[config.mk]
export PLATFORM = asap7
export DESIGN_NAME = clk_switch_ctrl
export DESIGN_NICKNAME = d
export VERILOG_FILES = /design/src/rtl/clk_switch_pkg.sv /design/src/rtl/clk_sw_dly_cnt.sv /design/src/rtl/clk_switch_ctrl.sv
export SDC_FILE = /design/constraint.sdc
export NUM_CORES = 1
export LEC_CHECK = 0
export BUFFER_PORTS_ARGS = -buffer_cell BUFx2_ASAP7_75t_R
export CAP_MARGIN = 30
export CORE_MARGIN = 0.75
export CORE_UTILIZATION = 55
export CORNER = WC
export DETAILED_ROUTE_END_ITERATION = 8
export PLACE_DENSITY = 0.88
export RECOVER_POWER = 50
export REMOVE_ABC_BUFFERS = 1
export SYNTH_ARGS = -nofsm -noshare
export SYNTH_HDL_FRONTEND = slang
export SYNTH_SLANG_ARGS = --single-unit
[constraint.sdc]
# times in ps, capacitances in fF
create_clock -name osc_clk -period 370 [get_ports osc_clk]
set_input_delay 18.5 -clock osc_clk [delete_from_list [all_inputs] [get_ports osc_clk]]
set_output_delay 18.5 -clock osc_clk [all_outputs]
set_load 10 [all_outputs]
[src/rtl/clk_switch_pkg.sv]
// Shared types and constants for the clock-switch controller.
package clk_switch_pkg;

    typedef enum logic [1:0] {
        IDLE     = 2'd0,
        OFF_WAIT = 2'd1,
        SW_WAIT  = 2'd2,
        DONE     = 2'd3
    } clk_sw_state_t;

    localparam logic SEL_PLL = 1'b0;
    localparam logic SEL_OSC = 1'b1;

    localparam int CNT_W = 8;

endpackage

[src/rtl/clk_sw_dly_cnt.sv]
// Loadable down-counter with a zero flag. It is shared by the gate-off wait and
// the post-flip wait. A load takes priority over a decrement. The counter stops
// at zero rather than wrapping.
module clk_sw_dly_cnt
    import clk_switch_pkg::*;
(
    input  logic             i_clk,
    input  logic             i_rst_n,
    input  logic             i_load,
    input  logic [CNT_W-1:0] i_load_val,
    input  logic             i_dec,
    output logic             o_zero
);

    logic [CNT_W-1:0] r_cnt;

    // Count register: synchronous clear, load, or decrement toward zero.
    always_ff @(posedge i_clk) begin
        if (!i_rst_n) begin
            r_cnt <= '0;
        end else if (i_load) begin
            r_cnt <= i_load_val;
        end else if (i_dec && (r_cnt != '0)) begin
            r_cnt <= r_cnt - 1'b1;
        end
    end

    assign o_zero = (r_cnt == '0);

endmodule

[src/rtl/clk_switch_ctrl.sv]
// Glitch-safe clock-switch sequencer. On a switch request it gates the system
// clock off, waits GATE_CYC cycles, flips the mux, waits SW_CYC cycles, and
// then re-enables the system clock.
//
// Optional feature macro: CLK_SW_AUTO_GATE_EN. When it is defined, the branch
// gate of the source that was switched away from is turned off at the end of
// the sequence.
//
// Handshake: a request is accepted on a rising edge where req_valid && req_ready.
// req_ready is high only in IDLE. req_valid is ignored while busy, and requests
// are never queued. done pulses for one cycle when a request completes.
module clk_switch_ctrl
    import clk_switch_pkg::*;
#(
    parameter int GATE_CYC = 4,
    parameter int SW_CYC   = 8
) (
    input  logic       osc_clk,
    input  logic       func_rst_n,
    input  logic       req_valid,
    input  logic       req_sel,
    output logic       req_ready,
    output logic       done,
    output logic       busy,
    output logic       clkmux_sel,
    output logic       pll_cg_en,
    output logic       osc_cg_en,
    output logic       sys_cg_en,
    output logic [1:0] dbg_state
);

    if ((GATE_CYC < 1) || (GATE_CYC > 255)) begin : g_gate_chk
        $error("clk_switch_ctrl: GATE_CYC must be in 1..255");
    end
    if ((SW_CYC < 1) || (SW_CYC > 255)) begin : g_sw_chk
        $error("clk_switch_ctrl: SW_CYC must be in 1..255");
    end

    localparam logic [CNT_W-1:0] GATE_LD = CNT_W'(GATE_CYC - 1);
    localparam logic [CNT_W-1:0] SW_LD   = CNT_W'(SW_CYC - 1);

    clk_sw_state_t    r_state, w_nxt_state;
    logic             r_tgt_sel, w_nxt_tgt_sel;
    logic             r_clkmux_sel, w_nxt_clkmux_sel;
    logic             r_sys_cg_en, w_nxt_sys_cg_en;
    logic             w_cnt_load;
    logic [CNT_W-1:0] w_cnt_val;
    logic             w_cnt_dec;
    logic             w_cnt_zero;
`ifdef CLK_SW_AUTO_GATE_EN
    logic             r_pll_cg_en, w_nxt_pll_cg_en;
    logic             r_osc_cg_en, w_nxt_osc_cg_en;
`endif

    clk_sw_dly_cnt u_dly_cnt (
        .i_clk      (osc_clk),
        .i_rst_n    (func_rst_n),
        .i_load     (w_cnt_load),
        .i_load_val (w_cnt_val),
        .i_dec      (w_cnt_dec),
        .o_zero     (w_cnt_zero)
    );

    // State and output registers. Reset restores the safe clock configuration
    // even when it arrives in the middle of a sequence.
    always_ff @(posedge osc_clk) begin
        if (!func_rst_n) begin
            r_state      <= IDLE;
            r_tgt_sel    <= SEL_PLL;
            r_clkmux_sel <= SEL_PLL;
            r_sys_cg_en  <= 1'b1;
`ifdef CLK_SW_AUTO_GATE_EN
            r_pll_cg_en  <= 1'b1;
            r_osc_cg_en  <= 1'b1;
`endif
        end else begin
            r_state      <= w_nxt_state;
            r_tgt_sel    <= w_nxt_tgt_sel;
            r_clkmux_sel <= w_nxt_clkmux_sel;
            r_sys_cg_en  <= w_nxt_sys_cg_en;
`ifdef CLK_SW_AUTO_GATE_EN
            r_pll_cg_en  <= w_nxt_pll_cg_en;
            r_osc_cg_en  <= w_nxt_osc_cg_en;
`endif
        end
    end

    // Next-state logic, next-output logic, and delay-counter control.
    always_comb begin
        w_nxt_state      = r_state;
        w_nxt_tgt_sel    = r_tgt_sel;
        w_nxt_clkmux_sel = r_clkmux_sel;
        w_nxt_sys_cg_en  = r_sys_cg_en;
        w_cnt_load       = 1'b0;
        w_cnt_val        = GATE_LD;
        w_cnt_dec        = 1'b0;
`ifdef CLK_SW_AUTO_GATE_EN
        w_nxt_pll_cg_en  = r_pll_cg_en;
        w_nxt_osc_cg_en  = r_osc_cg_en;
`endif
        case (r_state)
            IDLE: begin
                if (req_valid) begin
                    w_nxt_tgt_sel = req_sel;
                    if (req_sel == r_clkmux_sel) begin
                        w_nxt_state = DONE;
                    end else begin
                        w_nxt_state     = OFF_WAIT;
                        w_nxt_sys_cg_en = 1'b0;
                        w_cnt_load      = 1'b1;
                        w_cnt_val       = GATE_LD;
`ifdef CLK_SW_AUTO_GATE_EN
                        if (req_sel == SEL_OSC) begin
                            w_nxt_osc_cg_en = 1'b1;
                        end else begin
                            w_nxt_pll_cg_en = 1'b1;
                        end
`endif
                    end
                end
            end
            OFF_WAIT: begin
                if (w_cnt_zero) begin
                    w_nxt_clkmux_sel = r_tgt_sel;
                    w_cnt_load       = 1'b1;
                    w_cnt_val        = SW_LD;
                    w_nxt_state      = SW_WAIT;
                end else begin
                    w_cnt_dec = 1'b1;
                end
            end
            SW_WAIT: begin
                if (w_cnt_zero) begin
                    w_nxt_sys_cg_en = 1'b1;
                    w_nxt_state     = DONE;
`ifdef CLK_SW_AUTO_GATE_EN
                    if (r_tgt_sel == SEL_OSC) begin
                        w_nxt_pll_cg_en = 1'b0;
                    end else begin
                        w_nxt_osc_cg_en = 1'b0;
                    end
`endif
                end else begin
                    w_cnt_dec = 1'b1;
                end
            end
            DONE: begin
                w_nxt_state = IDLE;
            end
            default: begin
                w_nxt_state = IDLE;
            end
        endcase
    end

    assign req_ready  = (r_state == IDLE);
    assign busy       = (r_state != IDLE);
    assign done       = (r_state == DONE);
    assign clkmux_sel = r_clkmux_sel;
    assign sys_cg_en  = r_sys_cg_en;
    assign dbg_state  = r_state;
`ifdef CLK_SW_AUTO_GATE_EN
    assign pll_cg_en  = r_pll_cg_en;
    assign osc_cg_en  = r_osc_cg_en;
`else
    assign pll_cg_en  = 1'b1;
    assign osc_cg_en  = 1'b1;
`endif

endmodule

# [Word-level counts from Yosys, hierarchy flattened]
# Index checks and enable logic that the tools add are counted.
# W data, S select, Z words.
[word_totals] input_bits=4 register_bits=13 out_inout_bits=9 elab_cells=45
[classes] n_reduce_logical=12 eq_ne=8 mux=19 addsub=1
[op_table] op="$mux W8" n=2
[op_table] op="$logic_not A8 Y1" n=1
[op_table] op="$mux W1" n=8
[op_table] op="$mux W2" n=4
[op_table] op="$pmux W2 S4" n=1
[op_table] op="$reduce_bool A8 Y1" n=1
[op_table] op="$sub A8 B1 Y8 const B" n=1
[op_table] op="$mux W3" n=2
[op_table] op="$reduce_bool A2 Y1" n=3
[op_table] op="$eq A2 B2 Y1 const B" n=2
[op_table] op="$ne A2 B1 Y1 const B" n=2
[op_table] op="$ne A2 B2 Y1 const B" n=2
[op_table] op="$pmux W1 S2" n=2
[op_table] op="$reduce_and A2 Y1" n=2
[op_table] op="$reduce_and A4 Y1" n=1
[op_table] op="$reduce_and A3 Y1" n=1
[op_table] op="$eq A2 B1 Y1 const B" n=1
[op_table] op="$logic_not A2 Y1" n=1
[op_table] op="$reduce_or A2 Y1" n=1
[op_table] op="$eq A1 B1 Y1" n=1
[op_table] op="$logic_and A1 B1 Y1" n=1

# [Logic depth before layout (Yosys ltp)]
# Gate-level depths: netlist of run 1.
[depth] word_depth=6 mapped_depth=6 ltp_nobuf=4

# [Cells and area by module]
# A second synthesis of run 1 with hierarchy kept.
[unflattened] hier_cells=113 area_unflattened_um2=13.749
[modules_own_cells] mod="clk_sw_dly_cnt" seq_area_each_um2=2.333 area_per_inst_um2=8.427 cells_each=68 instances=1
[modules_own_cells] mod="clk_switch_ctrl" seq_area_each_um2=1.458 area_per_inst_um2=5.322 cells_each=45 instances=1

# [Least setup slack after synthesis of run 1]
# No wires, ideal clock.
[synth_path] kind="reg2reg" startpoint="register r_state[1] (netlist: dbg_state[1])" endpoint="register r_state[0] (netlist: dbg_state[0])" required_time_ps=342.4 arrival_time_ps=339.8 setup_slack_ps=2.6 stages_incl_launch_ff=6 setup_ps=27.6 path_buffers=2 period_less_slack_ps=367.4 path_cell_list="DFFHQNx1 BUFx3 NAND2x1 OA21x2 OA211x2 BUFx2"
[synth_between] elab_chain_cells=3 word_cells_on_any_way=9 classes_between="eq/ne: 6; mux: 1; reduce/logical: 2"
[synth_lines] element="start, declared" line_no="clk_switch_ctrl.sv:42" text="clk_sw_state_t r_state, w_nxt_state;"
[synth_lines] element="start signal, assigned" line_no="clk_switch_ctrl.sv:77" text="r_state <= w_nxt_state;"
[synth_lines] element="$eq A2 B1 Y1, or another cell as far along" line_no="clk_switch_ctrl.sv:101" text="case (r_state)"
[synth_lines] element="$ne A2 B1 Y1 (no line) / $ne A2 B2 Y1 (equally long branches)"
[synth_lines] element="$reduce_and A3 Y1 (no line)"
# Parallel ways exist; a longest one is shown, timed or not.
# A chain may end at the register's enable or synchronous reset.

# [Final worst setup path of run 1]
[layout_path] startpoint="register r_state[0] (netlist: dbg_state[0])" endpoint="register u_dly_cnt.r_cnt[6]"
[layout_between] elab_chain_cells=5 word_cells_on_any_way=9 classes_between="eq/ne: 2; mux: 3; reduce/logical: 4"
[layout_lines] element="$eq A2 B2 Y1 / $eq A2 B1 Y1 (equally long branches)" line_no="clk_switch_ctrl.sv:101"
[layout_lines] element="$reduce_or A2 Y1 (no line)"
[layout_lines] element="$mux W1"
[layout_lines] element="$logic_and A1 B1 Y1" line_no="clk_sw_dly_cnt.sv:23" text="end else if (i_dec && (r_cnt != '0)) begin"
[layout_lines] element="$reduce_bool A2 Y1 (no line)"
[layout_lines] element="end signal, assigned" line_no="clk_sw_dly_cnt.sv:22" text="r_cnt <= i_load_val;"
[layout_lines] element="end signal, assigned" line_no="clk_sw_dly_cnt.sv:24" text="r_cnt <= r_cnt - 1'b1;"
[layout_lines] element="end, declared" line_no="clk_sw_dly_cnt.sv:15" text="logic [CNT_W-1:0] r_cnt;"
# Parallel ways exist; a longest one is shown, timed or not.

==> run summary, run 1 <==
========================================================================================================
Worst-margin pin slew                                                                             119 ps
Type of the worst setup path                                                                flop to flop
Clk Latency, worst-skew pair                                                                       61 ps
Pin count of the biggest net entering global routing                                                  10
Max Cap Violations                                                                                     0
Overflow after GRT                                                                                     0
Peak clock frequency supported by timing                                                        2850 MHz
Total count of hold-check failures in the final report                                                 0
Destination of the critical timing path                                                     u_dly_cnt.r_cnt[6]$_SDFFE_PN0P_
Share of the clock period used by the worst path                                                   94.8%
Worst-case headroom to the max-slew limit                                                          62.7%
Max Clock Skew                                                                                   4.22 ps
Detailed-route DRC error count                                                                         0
Number of setup violations in the final report                                                         0
Ratio of total power to cell area                                                           15700 nW/um^2
TritonRoute pass-1 iters                                                                               2
Number of filler cells placed in the layout                                                           98
Total die area                                                                                 37.0 um^2
Final weighted congestion of routability-driven global placement                                   0.537
Final layout net count                                                                               112
Peak supply drop                                                                                 5.18 mV
Core Footprint                                                                                 19.6 um^2
Clock buffer count from CTS                                                                            3
Starting DRC count in detailed routing                                                                18
Standard-cell rows                                                                                    16
Most common cell after layout, fill and taps aside                                          BUFx2_ASAP7_75t_R
Area of the mapped netlist                                                                     11.5 um^2
Crit path max-delay cell type                                                               DFFHQNx1_ASAP7_75t_R
Total Negative Setup Slacks                                                                         0 ps
Syn avg cell area                                                                             0.131 um^2
Worst r2r src                                                                               dbg_state[0]$_SDFFE_PN0P_
Series of cell instances along the critical path                                            XOR2x2 > AND4x2 > XNOR2x2 > AND2x2
Hold Crit Class                                                                             input pin to flop
Initial Utilization                                                                                58.9%
First-pass GRT wire length                                                                        339 um
Final critical path time including I/O delays and setup                                           351 ps
Worst stage delay on the critical path                                                            127 ps
Fraction of layout cells with a size suffix above 1                                                51.4%
Overall Power                                                                                   0.216 mW
Reg2Reg Setup Slack                                                                                19 ps
Vias after detailed routing                                                                          822
Number of global-route vias before repair                                                            821
Final wirelength                                                                                  199 um
Flip-flop and latch count after synthesis                                                             13
Layout area overhead                                                                               19.3%
Clock Tree Root                                                                             BUFx2_ASAP7_75t_R
Number of instances in the synthesized netlist                                                        88
Result of the run                                                                           finished clean
Overall global routing resource usage                                                              7.52%
Post-CTS clock slew at the launch and capture registers of the worst setup and hold paths          36 ps
Boundary pin count                                                                                    13
CP Max Fanout                                                                                          8
Commonest cells after routing, fill and taps aside                                          23 x BUFx2_ASAP7_75t_R, 13 x DFFHQNx1_ASAP7_75t_R, 9 x INVx1_ASAP7_75t_R, 9 x AND2x2_ASAP7_75t_R, 6 x OA21x2_ASAP7_75t_R
Leakage power summed over all cells                                                               168 nW
Netlist cell types                                                                                    29
Clk buf depth                                                                                          2
Detail-routed via count per cell                                                                    5.91
Share of flip-flops with an asynchronous set or reset after synthesis                                 0%
Final worst slack                                                                                19.1 ps
Number of sinks handled by clock tree synthesis                                                       13
Antenna-violating nets left                                                                            0
WL/cell                                                                                          1.43 um
Dpl hpwl                                                                                          154 um
Depth of the worst register-to-register path                                                           4
Worst Setup Start Kind                                                                              flop
Dpl ws                                                                                           22.9 ps
Count of input and output buffers                                                                     10
Worst r2r dst                                                                               u_dly_cnt.r_cnt[6]$_SDFFE_PN0P_
Number of standard cells in the layout, taps in and fillers out                                      139
Top flip-flop cell by instance count after synthesis                                        DFFHQNx1_ASAP7_75t_R
Chip height                                                                                      6.08 um
Clock tree from TritonCTS                                                                          built
Fin util                                                                                           70.2%
Sort of element at the end of the critical path                                                     flop
Arrival time of the worst setup path                                                              410 ps
Number of instances in the placed design                                                             132
Critical path required time                                                                       429 ps
CTS HTree Levels                                                                                       1
Die Width                                                                                        6.08 um
Start point of the critical path                                                            dbg_state[0]$_SDFFE_PN0P_
Yosys warning count                                                                                    1
Count of antenna diodes in the layout                                                                  0
Max Transition Viols Final                                                                             0
Fraction of the yosys area taken by sequential cells                                               32.9%
Unrepaired setup endpoints after global routing                                                    false
========================================================================================================
[worst min-delay path by stage]
stage | startpoint | endpoint | slack, ps | depth (start not counted)
6_report | req_sel | r_tgt_sel$_SDFFE_PN0P_ | 23 | 3
5_1_grt | req_sel | r_tgt_sel$_SDFFE_PN0P_ | 20 | 3
4_1_cts | req_sel | r_tgt_sel$_SDFFE_PN0P_ | 22 | 3
3_5_place_dp | func_rst_n | r_tgt_sel$_SDFFE_PN0P_ | 70 | 2
3_3_place_gp | func_rst_n | u_dly_cnt.r_cnt[0]$_SDFFE_PN0P_ | 71 | 2
2_1_floorplan | func_rst_n | r_tgt_sel$_SDFFE_PN0P_ | 23 | 1
[report_power, final]
group	switching (mW)	internal [mW]	total, mW
logic	0.0780	0.0609	0.139
clock network	0.0102	0.00852	0.0188
registers	0.00968	0.0488	0.0585
[repair_timing]
action / CTS / global route
endpoints found under the hold margin: 3 / 0
gates resized for setup: 0 / 0
hold buffers: 1 / 0
setup buffers: 0 / 2
setup endpoints to repair: 0 / 1
[per-stage QoR]
| step | area, um^2 | hold slack, ps |
|---|---|---|
| 5_1_grt | 13.8 | 20.1 |
| 4_1_cts | 13.5 | 21.5 |
| 2_1_floorplan | 11.0 | 23.5 |
| 6_report | 13.8 | 23.0 |
| 3_5_place_dp | 13.2 | 70.4 |
| 3_3_place_gp | 13.2 | 70.8 |
[registers in the layout, summed over array words and instances (netlist names)]
name / count
clkmux_sel: 1
sys_cg_en: 1
r_tgt_sel: 1
u_dly_cnt.r_cnt: 8
dbg_state: 2
[cell usage after synthesis (3+ instances only)]
master                number  area [um^2]
AND2x2_ASAP7_75t_R         9        0.787
AND3x1_ASAP7_75t_R         4        0.350
AO21x1_ASAP7_75t_R         4        0.350
BUFx2_ASAP7_75t_R          3        0.219
DFFHQNx1_ASAP7_75t_R      13         3.79
INVx1_ASAP7_75t_R          9        0.394
NAND2x1_ASAP7_75t_R        4        0.350
NOR2x1_ASAP7_75t_R         4        0.350
OA211x2_ASAP7_75t_R        4        0.467
OA21x2_ASAP7_75t_R         6        0.612
XNOR2x2_ASAP7_75t_R        5        0.802
[critical path, delay by kind of cell (launching register included)]
kind / cells / cell delay [ps]
XOR/XNOR: 2 / 131
flip-flops: 1 / 127
AND/OR/NAND/NOR: 2 / 90
[layout make-up]
class                   instances  area, um^2  area share (%)
tie cells                       2      0.0875           0.636
multi-input cells              58        6.68            48.5
clock buffers                   4       0.292            2.12
well taps                      32       0.933            6.78
repair buffers                 20        1.53            11.1
flip-flops and latches         13        3.79            27.5
inverters                      10       0.452            3.28
[kinds of logic after synthesis]
group	share of synthesized area, %
AO/OA/AOI/OAI	20.5
XOR/XNOR	8.34
buffers and inverters	8.85
flip-flops	32.9
other	0.379
AND/OR/NAND/NOR	29.1
[metal layers]
layer / share of wire (%) / wire [um] / vias up / GRT usage [%]
M6: 0 / 0 / 0 / 0
M7: 0 / 0 / - / 0
M1: - / - / 330 / -
M4: 7.5 / 15 / 14 / 2.39
M5: 4.0 / 8 / 0 / 3.47
M2: 37 / 74 / 425 / 15.9
M3: 50 / 100 / 53 / 15.1
Note: power is estimated with default switching activity, not from simulation.
==> inputs of run 2 (changes only) <==
==> constraint.sdc (replaced) <==
# times in ps, capacitances in fF
create_clock -name osc_clk -period 359 [get_ports osc_clk]
set_input_delay 17.95 -clock osc_clk [delete_from_list [all_inputs] [get_ports osc_clk]]
set_output_delay 17.95 -clock osc_clk [all_outputs]
set_load 10 [all_outputs]
==> run 2 against run 1 <==
Net effect:
- setup slack better by 0.15 ps
- largest cell class unchanged
- combinational power up 7%
- highest routed layer unchanged
- non-clock buffer count up 3
- clock skew down 0.34 ps
- largest power group unchanged
- via count up 0.12%
- final cell count up 2.2%
==> run summary, run 2 (synthesis results as in run 1) <==
========================================================================================================
Result of the run                                                                           finished clean   unchanged
Count of antenna diodes in the layout                                                                  0   unchanged
Register containing the most flip-flops in the final layout                                 u_dly_cnt.r_cnt   unchanged
Clock buffer count from CTS                                                                            3   unchanged
Core Footprint                                                                                 19.6 um^2   unchanged
Share of the clock period used by the worst path                                                   94.6%   was 94.8%
Antenna-violating nets left                                                                            0   unchanged
CTS HTree Levels                                                                                       1   unchanged
Final weighted congestion of routability-driven global placement                                   0.477   was 0.537
Leakage power summed over all cells                                                               169 nW   was 168 nW
Post-detailed-placement cell area                                                              13.3 um^2   was 13.2 um^2
CP Max Fanout                                                                                          5   was 8
Overall Power                                                                                   0.224 mW   was 0.216 mW
Arrival time of the worst setup path                                                              404 ps   was 410 ps
Standard-cell rows                                                                                    16   unchanged
Detailed-route DRC error count                                                                         0   unchanged
Overflow after GRT                                                                                     0   unchanged
Overall global routing resource usage                                                              7.05%   was 7.52%
Ratio of total power to cell area                                                           16100 nW/um^2   was 15700 nW/um^2
Number of instances in the placed design                                                             134   was 132
TritonRoute pass-1 iters                                                                               2   unchanged
Sort of element at the end of the critical path                                                     flop   unchanged
Worst r2r src                                                                               dbg_state[0]$_SDFFE_PN0P_   unchanged
Chip height                                                                                      6.08 um   unchanged
Worst Setup Start Kind                                                                              flop   unchanged
Number of filler cells placed in the layout                                                           96   was 98
Commonest cells after routing, fill and taps aside                                          26 x BUFx2_ASAP7_75t_R, 13 x DFFHQNx1_ASAP7_75t_R, 9 x INVx1_ASAP7_75t_R, 9 x AND2x2_ASAP7_75t_R, 6 x OA21x2_ASAP7_75t_R   was 23 x BUFx2_ASAP7_75t_R, 13 x DFFHQNx1_ASAP7_75t_R, 9 x INVx1_ASAP7_75t_R, 9 x AND2x2_ASAP7_75t_R, 6 x OA21x2_ASAP7_75t_R
Pin count of the biggest net entering global routing                                                  10   unchanged
Max Transition Viols Final                                                                             0   unchanged
Worst-case headroom to the max-slew limit                                                          74.6%   was 62.7%
Boundary pin count                                                                                    13   unchanged
Post-CTS clock slew at the launch and capture registers of the worst setup and hold paths          36 ps   about the same
Area taken by multi-input logic gates                                                          6.68 um^2   unchanged
Clock Tree Root                                                                             BUFx2_ASAP7_75t_R   unchanged
Dpl hpwl                                                                                          144 um   was 154 um
Max Cap Violations                                                                                     0   unchanged
Vias after detailed routing                                                                          823   was 822
Most common cell after layout, fill and taps aside                                          BUFx2_ASAP7_75t_R   unchanged
Start point of the critical path                                                            dbg_state[0]$_SDFFE_PN0P_   unchanged
Cell area after layout                                                                         13.9 um^2   was 13.8 um^2
Worst-margin pin slew                                                                            81.2 ps   was 119 ps
Peak clock frequency supported by timing                                                        2940 MHz   was 2850 MHz
Number of sinks handled by clock tree synthesis                                                       13   unchanged
Max Clock Skew                                                                                   3.88 ps   was 4.22 ps
Unrepaired setup endpoints after global routing                                                    false   unchanged
Hold Crit Class                                                                             input pin to flop   unchanged
Critical path required time                                                                       423 ps   was 429 ps
Type of the worst setup path                                                                flop to flop   unchanged
Die Width                                                                                        6.08 um   unchanged
Initial Utilization                                                                                58.9%   unchanged
Number of global-route vias before repair                                                            769   was 821
Final wirelength                                                                                  178 um   was 199 um
Fraction of layout cells with a size suffix above 1                                                52.7%   was 51.4%
Total die area                                                                                 37.0 um^2   unchanged
Number of flip-flops under the largest register name                                                   8   unchanged
First-pass GRT wire length                                                                        305 um   was 339 um
Layout area overhead                                                                               20.7%   was 19.3%
Final critical path time including I/O delays and setup                                           340 ps   was 351 ps
Count of input and output buffers                                                                     10   unchanged
Clk Latency, worst-skew pair                                                                       62 ps   was 61 ps
WL/cell                                                                                          1.25 um   was 1.43 um
Number of setup violations in the final report                                                         0   unchanged
Clk buf depth                                                                                          2   unchanged
Number of standard cells in the layout, taps in and fillers out                                      142   was 139
Final layout net count                                                                               115   was 112
Clock tree from TritonCTS                                                                          built   unchanged
Total count of hold-check failures in the final report                                                 0   unchanged
Starting DRC count in detailed routing                                                                 2   was 18
Start point of the worst min-delay path                                                          req_sel   unchanged
Fin util                                                                                           71.1%   was 70.2%
Peak supply drop                                                                                 4.87 mV   was 5.18 mV
Detail-routed via count per cell                                                                    5.80   was 5.91
FF+latch area                                                                                  3.79 um^2   unchanged
========================================================================================================
-- run 2: cell type report --
cell class | count | area share (%)
tap | 32 | 6.70
tie | 2 | 0.628
clock buffer | 4 | 2.09
timing repair buffer | 23 | 12.1
inverter | 10 | 3.25
multi-input combinational | 58 | 48.0
sequential | 13 | 27.2
-- run 2: path summary, 6_finish.rpt --
check | endpoint | slack [ps] | cells past startpoint
setup / recovery | u_dly_cnt.r_cnt[6]$_SDFFE_PN0P_ | 19 | 5
hold reg to reg | u_dly_cnt.r_cnt[4]$_SDFFE_PN0P_ | 117 | 2
setup reg to reg | u_dly_cnt.r_cnt[6]$_SDFFE_PN0P_ | 19 | 5
hold / removal | r_tgt_sel$_SDFFE_PN0P_ | 21 | 3
-- run 2: stage by stage --
step / worst slack (ps) / hold slack [ps] / TNS, ps
2_1_floorplan: -13.5 / 22.9 / -51.8
3_3_place_gp: 28.3 / 69.9 / 0
3_5_place_dp: 21.7 / 70.7 / 0
4_1_cts: 8.72 / 19.5 / 0
5_1_grt: 10.8 / 18.6 / 0
6_report: 19.2 / 21.5 / 0
-- run 2: what timing repair did --
| action | in CTS | in global routing |
|---|---|---|
| hold endpoints to repair | 3 | 0 |
| hold buffers | 1 | 0 |
| setup buffers | 2 | 1 |
| setup endpoints to repair | 1 | 1 |
| resized for setup | 0 | 0 |
-- run 2: where the power goes --
| part | total (mW) | internal [mW] | switching [mW] |
|---|---|---|---|
| combinational | 0.149 | 0.0645 | 0.0846 |
| sequential | 0.0556 | 0.0503 | 0.00532 |
| clock | 0.0196 | 0.00878 | 0.0108 |
| total | 0.224 | 0.124 | 0.101 |
-- run 2: metal layers --
| metal | GRT usage [%] | vias up | wire (um) |
|---|---|---|---|
| M1 | - | 336 | - |
| M2 | 14.7 | 419 | 64 |
| M3 | 13.6 | 55 | 87 |
| M4 | 2.15 | 13 | 17 |
| M5 | 4.34 | 0 | 8 |
| M6 | 0 | 0 | 0 |
| M7 | 0 | - | 0 |
-- run 2: critical path, cell delays in order, from the launching register on --
cell and delay, ps:
DFFHQNx1_ASAP7_75t_R 86, BUFx2_ASAP7_75t_R 48, XOR2x2_ASAP7_75t_R 60, AND4x2_ASAP7_75t_R 62
XNOR2x2_ASAP7_75t_R 56, AND2x2_ASAP7_75t_R 29
==> inputs of run 3 (changes only) <==
--- a/config.mk
+++ b/config.mk
@@ -5,7 +5,7 @@
 export SDC_FILE = /design/constraint.sdc
 export NUM_CORES = 1
 export LEC_CHECK = 0
-export BUFFER_PORTS_ARGS = -buffer_cell BUFx2_ASAP7_75t_R
+export BUFFER_PORTS_ARGS = -buffer_cell BUFx4_ASAP7_75t_R
 export CAP_MARGIN = 30
 export CORE_MARGIN = 0.75
 export CORE_UTILIZATION = 55
==> run 3 against run 2 <==
Net effect:
- total power rose by 1.0%
- cell area rose by 0.52%
- first-iteration DRC count rose to 5.0 times the previous value
- via count fell by 0.49%
- critical path depth fell by 1
- register-to-register slack got worse by 8 ps
- routed wire length rose by 4.5%
- setup slack got worse by 7.5 ps
- combinational power barely moved
- utilization rose by 0.37 points
- die area did not move
- critical path type unchanged
- largest power group unchanged
==> run summary, run 3 (synthesis results as in run 1) <==
========================================================================================================
Result of the run                                                                           finished clean   unchanged
Hold Path Depth                                                                                        2   was 3
Busiest layer in global routing                                                                       M2   unchanged
Total Negative Setup Slacks                                                                         0 ps   unchanged
GR Util M3                                                                                         14.3%   was 13.6%
Final weighted congestion of routability-driven global placement                                   0.506   was 0.477
Post-detailed-placement cell area                                                              13.6 um^2   was 13.3 um^2
Worst Setup Start Kind                                                                              flop   unchanged
Boundary pin count                                                                                    13   unchanged
Final critical path time including I/O delays and setup                                           347 ps   was 340 ps
Dpl ws                                                                                           17.8 ps   was 21.7 ps
First-pass GRT wire length                                                                        323 um   was 305 um
Worst-margin pin slew                                                                            81.6 ps   was 81.2 ps
Clk buf depth                                                                                          2   unchanged
Count of input and output buffers                                                                     10   unchanged
Detail-routed via count per cell                                                                    5.85   was 5.80
Fraction of layout cells with a size suffix above 1                                                52.8%   was 52.7%
CTS HTree Levels                                                                                       1   unchanged
Final worst slack                                                                                11.7 ps   was 19.2 ps
Leakage power summed over all cells                                                               173 nW   was 169 nW
Final layout net count                                                                               113   was 115
Peak supply drop                                                                                 6.63 mV   was 4.87 mV
Max Cap Violations                                                                                     0   unchanged
Pin count of the biggest net entering global routing                                                  10   unchanged
Total count of hold-check failures in the final report                                                 0   unchanged
Cell area after layout                                                                         14.0 um^2   was 13.9 um^2
Overflow after GRT                                                                                     0   unchanged
Register containing the most flip-flops in the final layout                                 u_dly_cnt.r_cnt   unchanged
Hold Crit Class                                                                             input pin to flop   unchanged
Core Footprint                                                                                 19.6 um^2   unchanged
Worst-case headroom to the max-slew limit                                                          74.5%   was 74.6%
Most common cell after layout, fill and taps aside                                          BUFx2_ASAP7_75t_R   unchanged
Type of the worst setup path                                                                flop to flop   unchanged
Peak clock frequency supported by timing                                                        2880 MHz   was 2940 MHz
Post-CTS clock slew at the launch and capture registers of the worst setup and hold paths          36 ps   about the same
Overall Power                                                                                   0.227 mW   was 0.224 mW
Fin util                                                                                           71.4%   was 71.1%
Chip height                                                                                      6.08 um   unchanged
Count of antenna diodes in the layout                                                                  0   unchanged
Ratio of total power to cell area                                                           16200 nW/um^2   was 16100 nW/um^2
Detailed-route DRC error count                                                                         0   unchanged
M4 capacity usage during global routing                                                            1.67%   was 2.15%
Unrepaired setup endpoints after global routing                                                    false   unchanged
Depth of the worst register-to-register path                                                           4   was 5
Dpl hpwl                                                                                          148 um   was 144 um
Total die area                                                                                 37.0 um^2   unchanged
Starting DRC count in detailed routing                                                                10   was 2
Number of sinks handled by clock tree synthesis                                                       13   unchanged
Routed length on M2                                                                                77 um   was 64 um
Number of filler cells placed in the layout                                                           94   was 96
Layout area overhead                                                                               21.4%   was 20.7%
Final wirelength                                                                                  186 um   was 178 um
Initial Utilization                                                                                58.9%   unchanged
Clk Latency, worst-skew pair                                                                       60 ps   was 62 ps
Number of flip-flops under the largest register name                                                   8   unchanged
Commonest cells after routing, fill and taps aside                                          19 x BUFx2_ASAP7_75t_R, 12 x DFFHQNx1_ASAP7_75t_R, 9 x INVx1_ASAP7_75t_R, 9 x AND2x2_ASAP7_75t_R, 6 x OA21x2_ASAP7_75t_R   was 26 x BUFx2_ASAP7_75t_R, 13 x DFFHQNx1_ASAP7_75t_R, 9 x INVx1_ASAP7_75t_R, 9 x AND2x2_ASAP7_75t_R, 6 x OA21x2_ASAP7_75t_R
TritonRoute pass-1 iters                                                                               2   unchanged
Series of cell instances along the critical path                                            XOR2x2 > AND4x2 > XNOR2x2 > AND2x2   was BUFx2 > XOR2x2 > AND4x2 > XNOR2x2 > AND2x2
Clock tree from TritonCTS                                                                          built   unchanged
WL/cell                                                                                          1.33 um   was 1.25 um
Standard-cell rows                                                                                    16   unchanged
Critical path required time                                                                       419 ps   was 423 ps
Vias after detailed routing                                                                          819   was 823
Overall global routing resource usage                                                              7.15%   was 7.05%
CP Max Fanout                                                                                          8   was 5
Total length of routed M4 wires                                                                    11 um   was 17 um
Clock Tree Root                                                                             BUFx2_ASAP7_75t_R   unchanged
Crit path max-delay cell type                                                               DFFHQNx2_ASAP7_75t_R   was DFFHQNx1_ASAP7_75t_R
Clock buffer count from CTS                                                                            3   unchanged
Die Width                                                                                        6.08 um   unchanged
Max Transition Viols Final                                                                             0   unchanged
Arrival time of the worst setup path                                                              407 ps   was 404 ps
Number of setup violations in the final report                                                         0   unchanged
Number of global-route vias before repair                                                            790   was 769
Sort of element at the end of the critical path                                                     flop   unchanged
M2 track utilization from global routing                                                           16.1%   was 14.7%
Max Clock Skew                                                                                   5.11 ps   was 3.88 ps
Hold-fix buffer count after cts                                                                        0   was 1
Worst stage delay on the critical path                                                            129 ps   was 86 ps
Antenna-violating nets left                                                                            0   unchanged
Routed wire length on M3                                                                           91 um   was 87 um
Share of the clock period used by the worst path                                                   96.7%   was 94.6%
========================================================================================================
[run 3: cell types whose count changed in the layout (fill, tap and decap cells not counted), sizes merged]
cell and change:
BUF -2
[run 3: final timing paths]
path         slack (ps)                            start                              end
min reg2reg         118  u_dly_cnt.r_cnt[4]$_SDFFE_PN0P_  u_dly_cnt.r_cnt[4]$_SDFFE_PN0P_
max                  12        dbg_state[0]$_SDFFE_PN0P_  u_dly_cnt.r_cnt[6]$_SDFFE_PN0P_
max reg2reg          12        dbg_state[0]$_SDFFE_PN0P_  u_dly_cnt.r_cnt[6]$_SDFFE_PN0P_
min                   5                       func_rst_n  u_dly_cnt.r_cnt[0]$_SDFFE_PN0P_
[run 3: metal layers]
metal | vias to the layer above | share of wire [%]
M1 | 332 | -
M2 | 443 | 41
M4 | 10 | 5.9
M5 | 0 | 3.2
M6 | 0 | 0
M7 | - | 0
M3 | 34 | 49
[run 3: power breakdown]
part	internal [mW]	total, mW	switching [mW]	leakage (nW)
sequential	0.0506	0.0593	0.00864	36.0
combinational	0.0667	0.148	0.0811	134
clock	0.00879	0.0195	0.0107	3.77
total	0.126	0.227	0.100	173
[run 3: area by class of cell]
type | count | area, um^2 | share of cell area [%]
timing repair buffer | 21 | 1.75 | 12.5
inverter | 10 | 0.452 | 3.23
tie | 2 | 0.0875 | 0.625
clock buffer | 4 | 0.292 | 2.08
sequential | 13 | 3.81 | 27.2
tap | 32 | 0.933 | 6.67
multi-input combinational | 58 | 6.68 | 47.7
[run 3: repair_timing]
action / 4_1_cts / 5_1_grt
endpoints found under the setup margin: 1 / 1
pin swaps: 0 / 0
resized for setup: 0 / 1
setup buffers: 3 / 0
[run 3: critical path, delay by kind of cell (launching register included)]
kind,cells,cell delay (ps)
xor gates and xnor gates,2,127
DFF,1,129
and+or+nand+nor,2,91
[run 3: per-stage QoR]
| stage | hold WS [ps] | cells |
|---|---|---|
| 3_5_place_dp | 73.9 | 134 |
| 3_3_place_gp | 73.5 | 134 |
| 2_1_floorplan | 22.9 | 83 |
| 6_report | 4.86 | 140 |
| 4_1_cts | 1.98 | 141 |
| 5_1_grt | 2.47 | 140 |
